--- src/rtl/icache.sv ---
// rtl/icache.sv - direct-mapped instruction cache with byte-serial line refill
// Hits answer on the cycle after acceptance; misses refill a 16-byte line one byte per mc_valid.
module icache #(
  parameter int INDEX_BITS = 4
) (
  input  logic        clk,
  input  logic        rst,
  input  logic        rdy,
  input  logic        clear,
  input  logic        if_valid,
  input  logic [31:0] if_pc,
  output logic        ic_ready,
  output logic        instr_valid,
  output logic [31:0] instr,
  output logic        mc_req,
  output logic [31:0] mc_addr,
  input  logic        mc_valid,
  input  logic [7:0]  mc_byte
);
  localparam int LINE_BYTES = 16;
  localparam int LINE_W     = LINE_BYTES * 8;
  localparam int LINES      = 1 << INDEX_BITS;
  localparam int TAG_BITS   = 28 - INDEX_BITS;

  typedef enum logic [1:0] {IDLE, REFILL, RESP} state_t;
  state_t state, state_nxt;

  logic [LINES-1:0]      valid;
  logic [TAG_BITS-1:0]   tag_arr  [LINES];
  logic [LINE_W-1:0]     data_arr [LINES];
  logic [LINE_W-9:0]     line_buf;

  logic [TAG_BITS-1:0]   req_tag;
  logic [INDEX_BITS-1:0] req_idx;
  logic [1:0]            req_word;
  logic [3:0]            cnt;
  logic                  drop;
  logic                  iv_q;

  logic [TAG_BITS-1:0]   pc_tag;
  logic [INDEX_BITS-1:0] pc_idx;
  logic                  accept;
  logic                  hit;
  logic                  byte_take;
  logic                  fill_last;
  logic [LINE_W-1:0]     fill_line;
  logic                  unused_pc;

  function automatic logic [31:0] word_of(input logic [LINE_W-1:0] line, input logic [1:0] w);
    logic [31:0] r;
    case (w)
      2'd0:    r = line[31:0];
      2'd1:    r = line[63:32];
      2'd2:    r = line[95:64];
      default: r = line[127:96];
    endcase
    return r;
  endfunction

  assign pc_tag    = if_pc[31:4+INDEX_BITS];
  assign pc_idx    = if_pc[3+INDEX_BITS:4];
  assign unused_pc = ^if_pc[1:0];
  assign accept    = rdy && if_valid && (state == IDLE) && !clear;
  assign hit       = valid[pc_idx] && (tag_arr[pc_idx] == pc_tag);
  assign byte_take = rdy && (state == REFILL) && mc_valid;
  assign fill_last = byte_take && (cnt == 4'd15);
  // The last byte bypasses the buffer so the line installs on the edge that consumes it.
  assign fill_line = {mc_byte, line_buf};

  assign ic_ready    = (state == IDLE);
  assign mc_req      = (state == REFILL);
  // A flush arriving alongside a hit response suppresses it.
  assign instr_valid = iv_q && !(clear && (state == IDLE));

  always_ff @(posedge clk or negedge rst) begin
    if (!rst) begin
      state <= IDLE;
    end else if (rdy) begin
      state <= state_nxt;
    end
  end

  always_comb begin
    state_nxt = state;
    case (state)
      IDLE:    if (accept && !hit) state_nxt = REFILL;
      REFILL:  if (fill_last) state_nxt = RESP;
      RESP:    state_nxt = IDLE;
      default: state_nxt = IDLE;
    endcase
  end

  always_ff @(posedge clk or negedge rst) begin
    if (!rst) begin
      valid    <= '0;
      cnt      <= 4'd0;
      drop     <= 1'b0;
      iv_q     <= 1'b0;
      instr    <= 32'd0;
      mc_addr  <= 32'd0;
      req_tag  <= '0;
      req_idx  <= '0;
      req_word <= 2'd0;
    end else if (rdy) begin
      iv_q <= 1'b0;
      if (accept) begin
        req_tag  <= pc_tag;
        req_idx  <= pc_idx;
        req_word <= if_pc[3:2];
        if (hit) begin
          iv_q  <= 1'b1;
          instr <= word_of(data_arr[pc_idx], if_pc[3:2]);
        end else begin
          mc_addr <= {pc_tag, pc_idx, 4'b0000};
          cnt     <= 4'd0;
        end
      end
      if ((state == REFILL) && clear) drop <= 1'b1;
      if (byte_take) cnt <= cnt + 4'd1;
      if (fill_last) begin
        valid[req_idx] <= 1'b1;
        mc_addr        <= 32'd0;
        iv_q           <= !(drop || clear);
        instr          <= word_of(fill_line, req_word);
      end
      if (state == RESP) drop <= 1'b0;
    end
  end

  // Storage arrays carry no reset; the valid bits alone qualify their contents.
  always_ff @(posedge clk) begin
    if (byte_take) begin
      for (int b = 0; b < LINE_BYTES - 1; b++) begin
        if (cnt == 4'(b)) line_buf[b*8 +: 8] <= mc_byte;
      end
    end
    if (fill_last) begin
      data_arr[req_idx] <= fill_line;
      tag_arr[req_idx]  <= req_tag;
    end
  end

endmodule

--- config.mk ---
export PLATFORM = asap7
export DESIGN_NAME = icache
export DESIGN_NICKNAME = d
export VERILOG_FILES = /design/src/rtl/icache.sv
export SDC_FILE = /design/constraint.sdc
export NUM_CORES = 2
export LEC_CHECK = 0
export BUFFER_PORTS_ARGS = -buffer_cell BUFx2_ASAP7_75t_R
export CAP_MARGIN = 20
export CELL_PAD_IN_SITES_DETAIL_PLACEMENT = 0
export CELL_PAD_IN_SITES_GLOBAL_PLACEMENT = 2
export CORE_MARGIN = 2
export CORE_UTILIZATION = 45
export CORNER = BC
export CTS_BUF_LIST = BUFx4_ASAP7_75t_R
export DETAILED_ROUTE_END_ITERATION = 6
export GPL_TIMING_DRIVEN = 1
export HOLD_SLACK_MARGIN = 6.0
export PLACE_DENSITY_LB_ADDON = 0.1
export SKIP_CTS_REPAIR_TIMING = 1
export SLEW_MARGIN = 40
export SYNTH_ARGS = -nofsm -noshare
export SYNTH_HDL_FRONTEND = slang
export SYNTH_SLANG_ARGS = --single-unit
export TNS_END_PERCENT = 5
--- constraint.sdc ---
# times in ps, capacitances in fF
create_clock -name clk -period 745 [get_ports clk]
set_clock_uncertainty 5 [all_clocks]
set_input_delay 149 -clock clk [delete_from_list [all_inputs] [get_ports clk]]
set_output_delay 149 -clock clk [all_outputs]
set_load 2 [all_outputs]
--- asap7_excerpts/config.mk ---
# Excerpt of asap7/config.mk
# The design's config.mk overrides what is set with ?=.
export DONT_USE_CELLS          = *x1p*_ASAP7* *xp*_ASAP7*
export DONT_USE_CELLS          += SDF* ICG*
export IO_PLACER_H             ?= M4
export IO_PLACER_V             ?= M5
export PLACE_DENSITY ?= 0.60
export MIN_ROUTING_LAYER       ?= M2
export MIN_CLK_ROUTING_LAYER   ?= M4
export MAX_ROUTING_LAYER       ?= M7
--- asap7_excerpts/tech.lef ---
# Excerpt of asap7/lef/asap7_tech_1x_201209.lef
LAYER M1
  TYPE ROUTING ;
  DIRECTION VERTICAL ;
  PITCH 0.036 ;
  WIDTH 0.018 ;
END M1
LAYER M2
  TYPE ROUTING ;
  DIRECTION HORIZONTAL ;
  WIDTH 0.018 ;
  PITCH 0.045 0.036 ;
END M2
LAYER M3
  TYPE ROUTING ;
  DIRECTION VERTICAL ;
  PITCH 0.036 ;
  WIDTH 0.018 ;
END M3
LAYER M4
  TYPE ROUTING ;
  DIRECTION HORIZONTAL ;
  PITCH 0.048 ;
  WIDTH 0.024 ;
END M4
LAYER M5
  TYPE ROUTING ;
  DIRECTION VERTICAL ;
  PITCH 0.048 ;
  WIDTH 0.024 ;
END M5
LAYER M6
  TYPE ROUTING ;
  DIRECTION HORIZONTAL ;
  PITCH 0.064 ;
  WIDTH 0.032 ;
END M6
LAYER M7
  TYPE ROUTING ;
  DIRECTION VERTICAL ;
  PITCH 0.064 ;
  WIDTH 0.032 ;
  TYPE ROUTING ;
  DIRECTION VERTICAL ;
END M7
# Excerpt of asap7/lef/asap7sc7p5t_28_R_1x_220121a.lef
SITE asap7sc7p5t
  CLASS CORE ;
  SIZE 0.054 BY 0.270 ;
END asap7sc7p5t
--- asap7_excerpts/setRC.tcl ---
# Excerpt of asap7/setRC.tcl
# Resistance in kohm and capacitance in fF, per um of wire. Final timing uses extracted values instead.
set_layer_rc -layer M2 -resistance 4.62311E-02 -capacitance 1.84542E-01
set_layer_rc -layer M3 -resistance 3.63251E-02 -capacitance 1.53955E-01
set_layer_rc -layer M4 -resistance 2.03083E-02 -capacitance 1.89434E-01
set_layer_rc -layer M5 -resistance 1.93005E-02 -capacitance 1.71593E-01
set_layer_rc -layer M6 -resistance 1.18619E-02 -capacitance 1.76146E-01
set_layer_rc -layer M7 -resistance 1.25311E-02 -capacitance 1.47030E-01
set_wire_rc -signal -resistance 3.23151E-02 -capacitance 1.73323E-01
set_wire_rc -clock -resistance 5.13971E-02 -capacitance 1.44549E-01
--- asap7_excerpts/cells.lib ---
/* Excerpt of the cell library that the flow read, with its values unchanged. Cells: for some kinds
   of gate, the type with the most instances after synthesis. Some cells of the worst setup path
   after synthesis are included. Some of that path's arcs have their delay table, with only the
   index points near the path's slews and loads. Further tables are examples, with their first few
   index points only. All files have the units and conditions of the first. Other cells, attributes
   and tables are omitted. */
/* asap7/lib/NLDM/asap7sc7p5t_INVBUF_RVT_FF_nldm_220122.lib.gz */
library (asap7sc7p5t_INVBUF_RVT_FF_nldm_211120) {
  delay_model : table_lookup;
  capacitive_load_unit (1,ff);
  leakage_power_unit : "1pW";
  time_unit : "1ps";
  voltage_unit : "1V";
  nom_temperature : 0;
  nom_voltage : 0.77;
  operating_conditions (PVT_0P77V_0C) {
    process : 1;
    temperature : 0;
    voltage : 0.77;
  }
  lu_table_template (delay_template_7x7_x1) {
    variable_1 : input_net_transition;
    variable_2 : total_output_net_capacitance;
  }
  cell (BUFx3_ASAP7_75t_R) {
    area : 0.08748;
    pin (Y) {
      direction : output;
      function : "A";
      timing () {
        related_pin : "A";
        timing_sense : positive_unate;
        timing_type : combinational;
        cell_rise (delay_template_7x7_x1) {
          index_1 ("10, 20");
          index_2 ("2.88, 5.76, 11.52");
          values ( \
            "14.7776, 17.6644, 22.9715", \
            "17.495, 20.3944, 25.6585" \
          );
        }
      }
    }
    pin (A) {
      direction : input;
      capacitance : 0.693513;
    }
  }
}
/* asap7/lib/NLDM/asap7sc7p5t_OA_RVT_FF_nldm_211120.lib.gz */
library (asap7sc7p5t_OA_RVT_FF_nldm_211120) {
  lu_table_template (delay_template_7x7_x1) {
    variable_1 : input_net_transition;
    variable_2 : total_output_net_capacitance;
  }
  cell (OAI21x1_ASAP7_75t_R) {
    area : 0.11664;
    pin (Y) {
      direction : output;
      function : "(!A1 * !A2) + (!B)";
      timing () {
        related_pin : "A1";
        timing_sense : negative_unate;
        timing_type : combinational;
        cell_rise (delay_template_7x7_x1) {
          index_1 ("20, 40");
          index_2 ("0.72, 1.44, 2.88");
          values ( \
            "11.6419, 13.9745, 17.9575", \
            "15.0582, 18.0923, 23.2044" \
          );
        }
      }
    }
    pin (A1) {
      direction : input;
      capacitance : 1.23921;
    }
    pin (A2) {
      direction : input;
      capacitance : 1.07892;
    }
    pin (B) {
      direction : input;
      capacitance : 1.37889;
    }
  }
}
/* asap7/lib/NLDM/asap7sc7p5t_SIMPLE_RVT_FF_nldm_211120.lib.gz */
library (asap7sc7p5t_SIMPLE_RVT_FF_nldm_250407) {
  lu_table_template (delay_template_7x7) {
    variable_1 : input_net_transition;
    variable_2 : total_output_net_capacitance;
  }
  cell (AND2x2_ASAP7_75t_R) {
    area : 0.08748;
    cell_leakage_power : 91.3895;
    leakage_power () {
      value : 91.3895;
    }
    pin (Y) {
      direction : output;
      function : "(A * B)";
    }
    pin (A) {
      direction : input;
      capacitance : 0.565527;
    }
    pin (B) {
      direction : input;
      capacitance : 0.577011;
    }
  }
  cell (NAND2x1_ASAP7_75t_R) {
    area : 0.08748;
    cell_leakage_power : 73.0228;
    leakage_power () {
      value : 73.0228;
    }
    pin (Y) {
      direction : output;
      function : "(!A) + (!B)";
    }
    pin (A) {
      direction : input;
      capacitance : 1.07898;
    }
    pin (B) {
      direction : input;
      capacitance : 1.08055;
    }
  }
  cell (NAND3x1_ASAP7_75t_R) {
    area : 0.16038;
    pin (Y) {
      direction : output;
      function : "(!A) + (!B) + (!C)";
      timing () {
        related_pin : "B";
        timing_sense : negative_unate;
        timing_type : combinational;
        cell_rise (delay_template_7x7) {
          index_1 ("5, 10, 20, 40");
          index_2 ("0.72, 1.44, 2.88, 5.76");
          values ( \
            "9.29711, 11.3301, 15.2673, 22.9821", \
            "10.8462, 12.8956, 16.8746, 24.6439", \
            "13.9325, 16.2046, 20.2144, 28.0145", \
            "18.5257, 21.4435, 26.4983, 34.9429" \
          );
        }
      }
    }
    pin (A) {
      direction : input;
      capacitance : 1.42068;
    }
    pin (B) {
      direction : input;
      capacitance : 1.38196;
    }
    pin (C) {
      direction : input;
      capacitance : 1.33341;
    }
  }
  cell (NOR2x2_ASAP7_75t_R) {
    area : 0.1458;
    pin (Y) {
      direction : output;
      function : "(!A * !B)";
      timing () {
        related_pin : "B";
        timing_sense : negative_unate;
        timing_type : combinational;
        cell_fall (delay_template_7x7) {
          index_1 ("5, 10, 20, 40");
          index_2 ("1.44, 2.88, 5.76");
          values ( \
            "5.86813, 7.70801, 11.1926", \
            "7.20706, 9.18673, 12.7118", \
            "8.93499, 11.553, 15.7468", \
            "11.2469, 14.6501, 20.1329" \
          );
        }
      }
    }
    pin (A) {
      direction : input;
      capacitance : 2.10831;
    }
    pin (B) {
      direction : input;
      capacitance : 2.22658;
    }
  }
  cell (OR3x1_ASAP7_75t_R) {
    area : 0.08748;
    pin (Y) {
      direction : output;
      function : "(A) + (B) + (C)";
      timing () {
        related_pin : "C";
        timing_sense : positive_unate;
        timing_type : combinational;
        cell_fall (delay_template_7x7) {
          index_1 ("5, 10, 20");
          index_2 ("1.44, 2.88");
          values ( \
            "22.3152, 26.5745", \
            "23.1986, 27.4568", \
            "24.8895, 29.1497" \
          );
        }
      }
    }
    pin (A) {
      direction : input;
      capacitance : 0.653695;
    }
    pin (B) {
      direction : input;
      capacitance : 0.613187;
    }
    pin (C) {
      direction : input;
      capacitance : 0.646268;
    }
  }
}
/* asap7/lib/NLDM/asap7sc7p5t_SEQ_RVT_FF_nldm_220123.lib */
library (asap7sc7p5t_SEQ_RVT_FF_nldm_220123) {
  power_lut_template (passive_power_template_7x1) {
    variable_1 : input_transition_time;
  }
  cell (DFFHQNx1_ASAP7_75t_R) {
    area : 0.2916;
    leakage_power () {
      value : 150.698;
    }
    pin (QN) {
      direction : output;
      function : "IQN";
    }
    pin (CLK) {
      direction : input;
      capacitance : 0.52201;
      internal_power () {
        when : "(!D * !QN)";
        fall_power (passive_power_template_7x1) {
          index_1 ("5, 10, 20");
          values ( \
            "0.729938, 0.724046, 0.718802" \
          );
        }
      }
    }
    pin (D) {
      direction : input;
      capacitance : 0.62135;
    }
    ff (IQN,IQNN) {
      clocked_on : "CLK";
      next_state : "!D";
    }
  }
}
Word-level counts from Yosys, hierarchy flattened
Memories as Yosys holds them, arrays and structs flattened.
Cells that the tools add are included.
{"block": "totals", "latch_bits": 0, "ram_bits": 2432, "mem_bits_ro": 0, "memories": 2, "out_inout_bits": 67, "word_cells": 130, "ff_bits": 238, "input_bits": 46}
{"block": "op_classes", "n_lt_le_gt_ge": 3, "n_reduce_logical": 47, "multipliers": 0, "n_bitwise": 1, "n_eq_ne": 26, "n_mux": 25, "n_div": 0, "shift": 0, "addsub": 1}
{"name": "data_arr", "depth": 16, "width": 128, "read_ports": 1, "rd_ports_with_merged_regs": 0, "write_ports": 1, "line": "30", "rtl": "logic [LINE_W-1:0] data_arr [LINES];"}
{"name": "tag_arr", "depth": 16, "width": 24, "read_ports": 1, "rd_ports_with_merged_regs": 0, "write_ports": 1, "line": "29", "rtl": "logic [TAG_BITS-1:0] tag_arr [LINES];"}
{"cell": "32-bit 2-to-1 mux", "n": 6}
{"cell": "32-bit case mux with 3 select lines", "n": 2}
{"cell": "2-bit AND reduction", "n": 18}
{"cell": "4-bit == test (second input constant)", "n": 8}
{"cell": "24-bit == test", "n": 1}
{"cell": "4-bit by 3-bit == test with 1-bit output (second input constant)", "n": 4}
{"cell": "16-bit bitwise OR", "n": 1}
{"cell": "1-bit logical AND", "n": 12}
{"cell": "4-bit 2-to-1 mux", "n": 3}
{"cell": "3-bit AND reduction", "n": 4}
{"cell": "4-bit by 5-bit less-than comparator with 1-bit output (second input constant)", "n": 2}
{"cell": "1-bit 2-to-1 mux", "n": 9}
{"cell": "4-bit by 2-bit == test with 1-bit output (second input constant)", "n": 2}
{"cell": "2-bit by 1-bit != test with 1-bit output (second input constant)", "n": 4}
{"cell": "2-bit nonzero test", "n": 4}
{"cell": "2-bit by 1-bit == test with 1-bit output (second input constant)", "n": 3}
{"cell": "2-bit == test (second input constant)", "n": 3}
{"cell": "2-bit zero test", "n": 3}
{"cell": "4-bit by 1-bit adder with 4-bit output (second input constant)", "n": 1}
{"cell": "1-bit binary-select mux with 4-bit select", "n": 1}
{"cell": "1-bit demux with 4-bit select", "n": 1}
{"cell": "4-bit by 1-bit == test with 1-bit output (second input constant)", "n": 1}
{"cell": "4-bit by 1-bit >= comparator with 1-bit output (second input constant)", "n": 1}
{"cell": "1-bit zero test", "n": 4}
{"cell": "other kinds (4)", "n": 5}

Logic depth before layout (Yosys ltp)
{"block": "depth", "ltp_word": 7, "ltp_mapped": 16, "mapped_depth_nobuf": 10}

Worst setup path before layout
Ideal clock, no wire load.
{"block": "synth_timing", "path_kind": "input to register", "from": "input port if_pc[4]", "to": "register cnt[0]", "t_required_ps": 724.7, "path_slack_ps": 286.2, "stages": 15, "n_path_buf": 6, "setup_time_ps": 15.3, "t_arrival_ps": 438.5, "cell_sequence": "BUFx3 > BUFx3 > BUFx2 > BUFx2 > OA211x2 > OR3x1 > NAND3x1 > OAI21x1 > AOI21x1 > AND5x1 > AND4x1 > BUFx3 > NOR2x2 > BUFx3 > OAI21x1"}
{"block": "synth_between", "elab_chain_cells": 5, "elab_cells_between_ends": 7, "cone_classes": "2 x eq/ne; 2 x mux; 2 x reduce/logical; 1 x memory"}
{"element": "start, declared", "line": "11", "rtl": "input logic [31:0] if_pc,"}
{"element": "memory 16 x 24 bit / 1-bit binary-select mux with 4-bit select (equally long branches)"}
{"element": "24-bit == test / 1-bit 2-to-1 mux (equally long branches)", "line": "64", "rtl": "assign hit = valid[pc_idx] && (tag_arr[pc_idx] == pc_tag);"}
{"element": "1-bit logical AND *", "line": "64"}
{"element": "2-bit by 1-bit != test with 1-bit output (no line) *"}
{"element": "3-bit AND reduction (no line) *"}
{"element": "end signal, assigned", "line": "119", "rtl": "if (byte_take) cnt <= cnt + 4'd1;"}
{"element": "end, declared", "line": "36", "rtl": "logic [3:0] cnt;"}
Mark *: on every way between the ends. The rest lies on a longest branch, timed or not. The select of a mux whose other input is x is not followed.
A chain may end at the register's enable or synchronous reset.

Worst setup path after layout
{"block": "layout_timing", "from": "input port if_pc[4]", "to": "register instr[6]"}
{"block": "layout_between", "elab_chain_cells": 5, "elab_cells_between_ends": 12, "cone_classes": "1 x eq/ne; 6 x mux; 3 x reduce/logical; 2 x memory"}
{"element": "memory 16 x 24 bit (tied with other cells)"}
{"element": "24-bit == test (tied with other cells)", "line": "64"}
{"element": "1-bit logical AND / 32-bit 2-to-1 mux (equally long branches)", "line": "64, 110"}
{"element": "2-bit nonzero test (no line) / 32-bit 2-to-1 mux (equally long branches)"}
{"element": "3-bit AND reduction (no line) / 32-bit 2-to-1 mux (equally long branches)"}
{"element": "end signal, assigned", "line": "112", "rtl": "instr <= word_of(data_arr[pc_idx], if_pc[3:2]);"}
{"element": "end signal, assigned", "line": "124", "rtl": "instr <= word_of(fill_line, req_word);"}
{"element": "end, declared", "line": "14", "rtl": "output logic [31:0] instr,"}
Several ways; a longest one is shown, not always the timed one. The select of a mux whose other input is x is not followed.

Cells and area after synthesis, for the excerpt's cell types
{"lib_cell": "DFFHQNx1", "n": 2552, "area_um2": 744.163}
{"lib_cell": "AND2x2", "n": 2316, "area_um2": 202.604}
{"lib_cell": "NAND2x1", "n": 1577, "area_um2": 137.956}
{"lib_cell": "OR3x1", "n": 177, "area_um2": 15.484}
{"lib_cell": "OAI21x1", "n": 67, "area_um2": 7.815}
{"lib_cell": "BUFx3", "n": 37, "area_um2": 3.237}
{"lib_cell": "NAND3x1", "n": 6, "area_um2": 0.962}
{"lib_cell": "NOR2x2", "n": 2, "area_um2": 0.292}
{"lib_cell": "other types (41)", "n": 6895, "area_um2": 702.683}
{"lib_cell": "total", "n": 13629, "area_um2": 1815.195}

Cell delays on the worst setup path before layout
Ideal clock, no wire load.
{"block": "synth_launch", "path_kind": "input to register", "input_arrival_ps": 149.0}
{"lib_cell": "BUFx3", "pins": "A->Y", "edges": "fall->fall", "in_slew_ps": 0.0, "fanout": 5, "load_fF": 4.73, "arc_delay_ps": 13.9, "t_out_ps": 162.9}
{"lib_cell": "BUFx3", "pins": "A->Y", "edges": "fall->fall", "in_slew_ps": 11.1, "fanout": 10, "load_fF": 7.90, "arc_delay_ps": 20.2, "t_out_ps": 183.2}
{"lib_cell": "BUFx2", "pins": "A->Y", "edges": "fall->fall", "in_slew_ps": 16.2, "fanout": 10, "load_fF": 8.36, "arc_delay_ps": 26.1, "t_out_ps": 209.3}
{"lib_cell": "BUFx2", "pins": "A->Y", "edges": "fall->fall", "in_slew_ps": 23.6, "fanout": 10, "load_fF": 5.80, "arc_delay_ps": 25.1, "t_out_ps": 234.4}
{"lib_cell": "OA211x2", "pins": "A2->Y", "edges": "fall->fall", "in_slew_ps": 17.7, "fanout": 1, "load_fF": 0.65, "arc_delay_ps": 24.4, "t_out_ps": 258.7}
{"lib_cell": "OR3x1", "pins": "C->Y", "edges": "fall->fall", "in_slew_ps": 9.2, "fanout": 2, "load_fF": 1.91, "arc_delay_ps": 24.5, "t_out_ps": 283.2}
{"lib_cell": "NAND3x1", "pins": "B->Y", "edges": "fall->rise", "in_slew_ps": 14.4, "fanout": 2, "load_fF": 2.01, "arc_delay_ps": 16.0, "t_out_ps": 299.2}
{"lib_cell": "OAI21x1", "pins": "B->Y", "edges": "rise->fall", "in_slew_ps": 23.0, "fanout": 1, "load_fF": 1.24, "arc_delay_ps": 11.6, "t_out_ps": 310.7}
{"lib_cell": "AOI21x1", "pins": "B->Y", "edges": "fall->rise", "in_slew_ps": 13.9, "fanout": 1, "load_fF": 0.56, "arc_delay_ps": 9.5, "t_out_ps": 320.2}
{"lib_cell": "AND5x1", "pins": "E->Y", "edges": "rise->rise", "in_slew_ps": 11.0, "fanout": 2, "load_fF": 1.21, "arc_delay_ps": 31.4, "t_out_ps": 351.7}
{"lib_cell": "AND4x1", "pins": "D->Y", "edges": "rise->rise", "in_slew_ps": 15.1, "fanout": 1, "load_fF": 0.69, "arc_delay_ps": 22.6, "t_out_ps": 374.2}
{"lib_cell": "BUFx3", "pins": "A->Y", "edges": "rise->rise", "in_slew_ps": 10.3, "fanout": 4, "load_fF": 4.47, "arc_delay_ps": 16.4, "t_out_ps": 390.7}
{"lib_cell": "NOR2x2", "pins": "B->Y", "edges": "rise->fall", "in_slew_ps": 12.2, "fanout": 4, "load_fF": 3.11, "arc_delay_ps": 10.0, "t_out_ps": 400.7}
{"lib_cell": "BUFx3", "pins": "A->Y", "edges": "fall->fall", "in_slew_ps": 18.8, "fanout": 10, "load_fF": 12.00, "arc_delay_ps": 26.0, "t_out_ps": 426.7}
{"lib_cell": "OAI21x1", "pins": "A1->Y", "edges": "fall->rise", "in_slew_ps": 22.9, "fanout": 1, "load_fF": 0.62, "arc_delay_ps": 11.8, "t_out_ps": 438.5}
{"block": "synth_path_end", "t_arrival_ps": 438.5, "t_required_ps": 724.7, "path_slack_ps": 286.2}

==> flow_summary.yaml <==
grt:
  grt_pass1_wl_mm: 77.5
  overflow: 0
  grt_use_total_pct: 14.3
  grt_pass1_vias: 111000
  grt_max_degree: 109
drt:
  routedWlPerCell_um: 3.91
  ant_nets: 0
  drc: 0
  firstDrtPassIters: 5
  drt_iter0_markers: 2654
  vias: 130000
  viasPerCell: 9.00
  drt_wl_total_mm: 56.6
min_path:
  hp-class: "input port to flop"
sta:
  grt_setup_unrepaired: "no"
  hold_slack_ps: 31.0
  period_share_pct: 79.3
  finalSetupViolCount: 0
  hold_viol: 0
  relSlewSlack_pct: 38.0
  worst_pin_slew_ps: 198
  fin_crit_ps: 591
  tns_ps: 0
  maxSlewViolCount: 0
  fmax_mhz: 1690
synth:
  synthCells: 13600
  yosysWarnings: 1
  ys_types: 49
  synth-seq-cells: 2666
  netlist_top_cells_area: "DFFHQNx1, AND2x2, AOI21x1, NAND2x1, OA21x2"
  syn_area_sq_um: 1820
  synthArstFlopShare_pct: 4.28
  synth_flop_cell: "DFFHQNx1"
  netlist.area_leader.share_pct: 41.0
  ys_seq_area_share_pct: 43.4
  syn_avg_cell_area_sq_um: 0.133
  synth_top_area_cell: "DFFHQNx1"
die:
  die_y_um: 67.5
  initial_core_util_pct: 45.3
  fp.coreArea_sq_um: 4010
  rows: 234
  die_area_sq_um: 4560
  die_w_um: 67.5
  ioPinCount: 113
run_status:
  status: "complete, no violations"
clock_tree:
  htree_levels: 5
  cts_root_buffer: "BUFx4"
  cts.path.max_buffers: 4
  cts_tree: "done"
  path_clk_slew_ps: 14
  insertion_delay_ps: 127
  cts_sinks: 2666
  numCtsBuffers: 469
layout:
  final_cell_mix: "DFFHQNx1, AND2x2, NAND2x1, AOI21x1, OA21x2"
  antenna_cells: 0
  final_common_cell: "DFFHQNx1"
  fin_nets: 13500
  drive_above_1_share_pct: 39.5
  syn2layout_area_growth_pct: 4.16
setup_path:
  worstSetupPathType: "input port to flop"
  cp.arrival_ps: 691
  critPathCaptureType: "flop"
  worstPathRequired_ps: 846
  worstSetupStartpointType: "input port"
  cp_max_fo: 77
run:
  cap_violations: 0
pwr:
  p_leak_uw: 1.37
  vdd_ir_drop_max_mv: 2.72
  p_per_area_nw_per_um2: 6440
placed_design:
  io_buffers: 106
  finalWeightedCongestion: 0.577
  hpwl_mm: 33.8
-- state kept, by name, summed over array words and instances, names as in the netlist --
register / cells
valid: 16
req_word: 2
drop: 1
instr: 32
req_idx: 4
mc_addr: 28
state: 2
data_arr: 2048
cnt: 4
iv_q: 1
req_tag: 24
line_buf: 120
tag_arr: 384
-- worst paths after layout --
kind	endpoint	start	cells after the start	slack [ps]
min in group asynchronous	req_tag[17]	rst	2	36
max reg2reg	tag_arr[6][23]	state[0]	11	224
max in group asynchronous	instr[18]	rst	5	557
min	state[1]	rdy	2	31
max	instr[6]	if_pc[4]	13	154
min reg2reg	valid[14]	valid[14]	1	33
-- layout make-up --
cell class	instances	area [sq um]
well taps	704	20.5
tie cells	118	5.16
flip-flops and latches	2666	787
repair buffers	538	68.2
fillers	19800	2120
multi-input cells	9130	908
inverters	487	21.4
clock inverters	79	4.97
clock buffers	730	74.5
-- critical path, stage by stage --
cell and delay (ps):
BUFx8 16, BUFx16f 17, INVx6 58, BUFx6f 42
BUFx6f 48, AO21x1 33, AO222x2 33, AOI211x1 12
OR4x1 19, OR4x1 27, OA21x2 21, AND4x1 24
AO211x2 19
-- routing by layer --
metal  vias up  routed length (um)  global-route usage (%)  part of all wire [%]
M7           -                   0                       0                     0
M6           0                   4                       0                0.0071
M5           6                1060                    1.84                   1.9
M4         923                6720                    4.69                    12
M3        8806               26500                    28.6                    47
M2       75200               22300                    34.5                    39
M1       45200                   -                       -                     -
-- through the flow --
| stage | util (%) | setup WS [ps] | power [uW] | cell area, sq um | std cells |
|---|---|---|---|---|---|
| 3_3_place_gp | 44.5 | 51.8 | 7790 | 1790 | 13500 |
| 5_1_grt | 47.2 | 175 | 12400 | 1890 | 14500 |
| 4_1_cts | 46.9 | 225 | 12100 | 1880 | 14400 |
| 6_report | 47.2 | 154 | 12200 | 1890 | 14500 |
| 3_5_place_dp | 44.9 | 86.6 | 7840 | 1800 | 13600 |
| 2_1_floorplan | - | 286 | 7570 | 1820 | 13700 |
-- Yosys cell counts (79+ instances only) --
| cell type | instances |
|---|---|
| AND2x2 | 2316 |
| AO21x1 | 1087 |
| AO22x1 | 197 |
| AOI21x1 | 1460 |
| BUFx2 | 1276 |
| DFFASRHQNx1 | 114 |
| DFFHQNx1 | 2552 |
| INVx1 | 485 |
| NAND2x1 | 1577 |
| NOR2x1 | 125 |
| OA211x2 | 459 |
| OA21x2 | 1098 |
| OAI22x1 | 109 |
| OR3x1 | 177 |
| OR4x1 | 79 |
-- report_power, final --
part,total (uW),switching (uW),internal [uW]
registers,6310,750,5560
clock network,4420,2080,2340
logic,1430,853,580
-- cells by family after synthesis --
kind of cell	after synthesis	synth area share, %
compound gates	4670	28.2
xor+xnor	11	0.0972
buf+inv	1831	6.68
flops	2666	43.4
other cells	2	0.00482
simple gates	4449	21.7
Note: power is estimated with default switching activity, not from simulation.
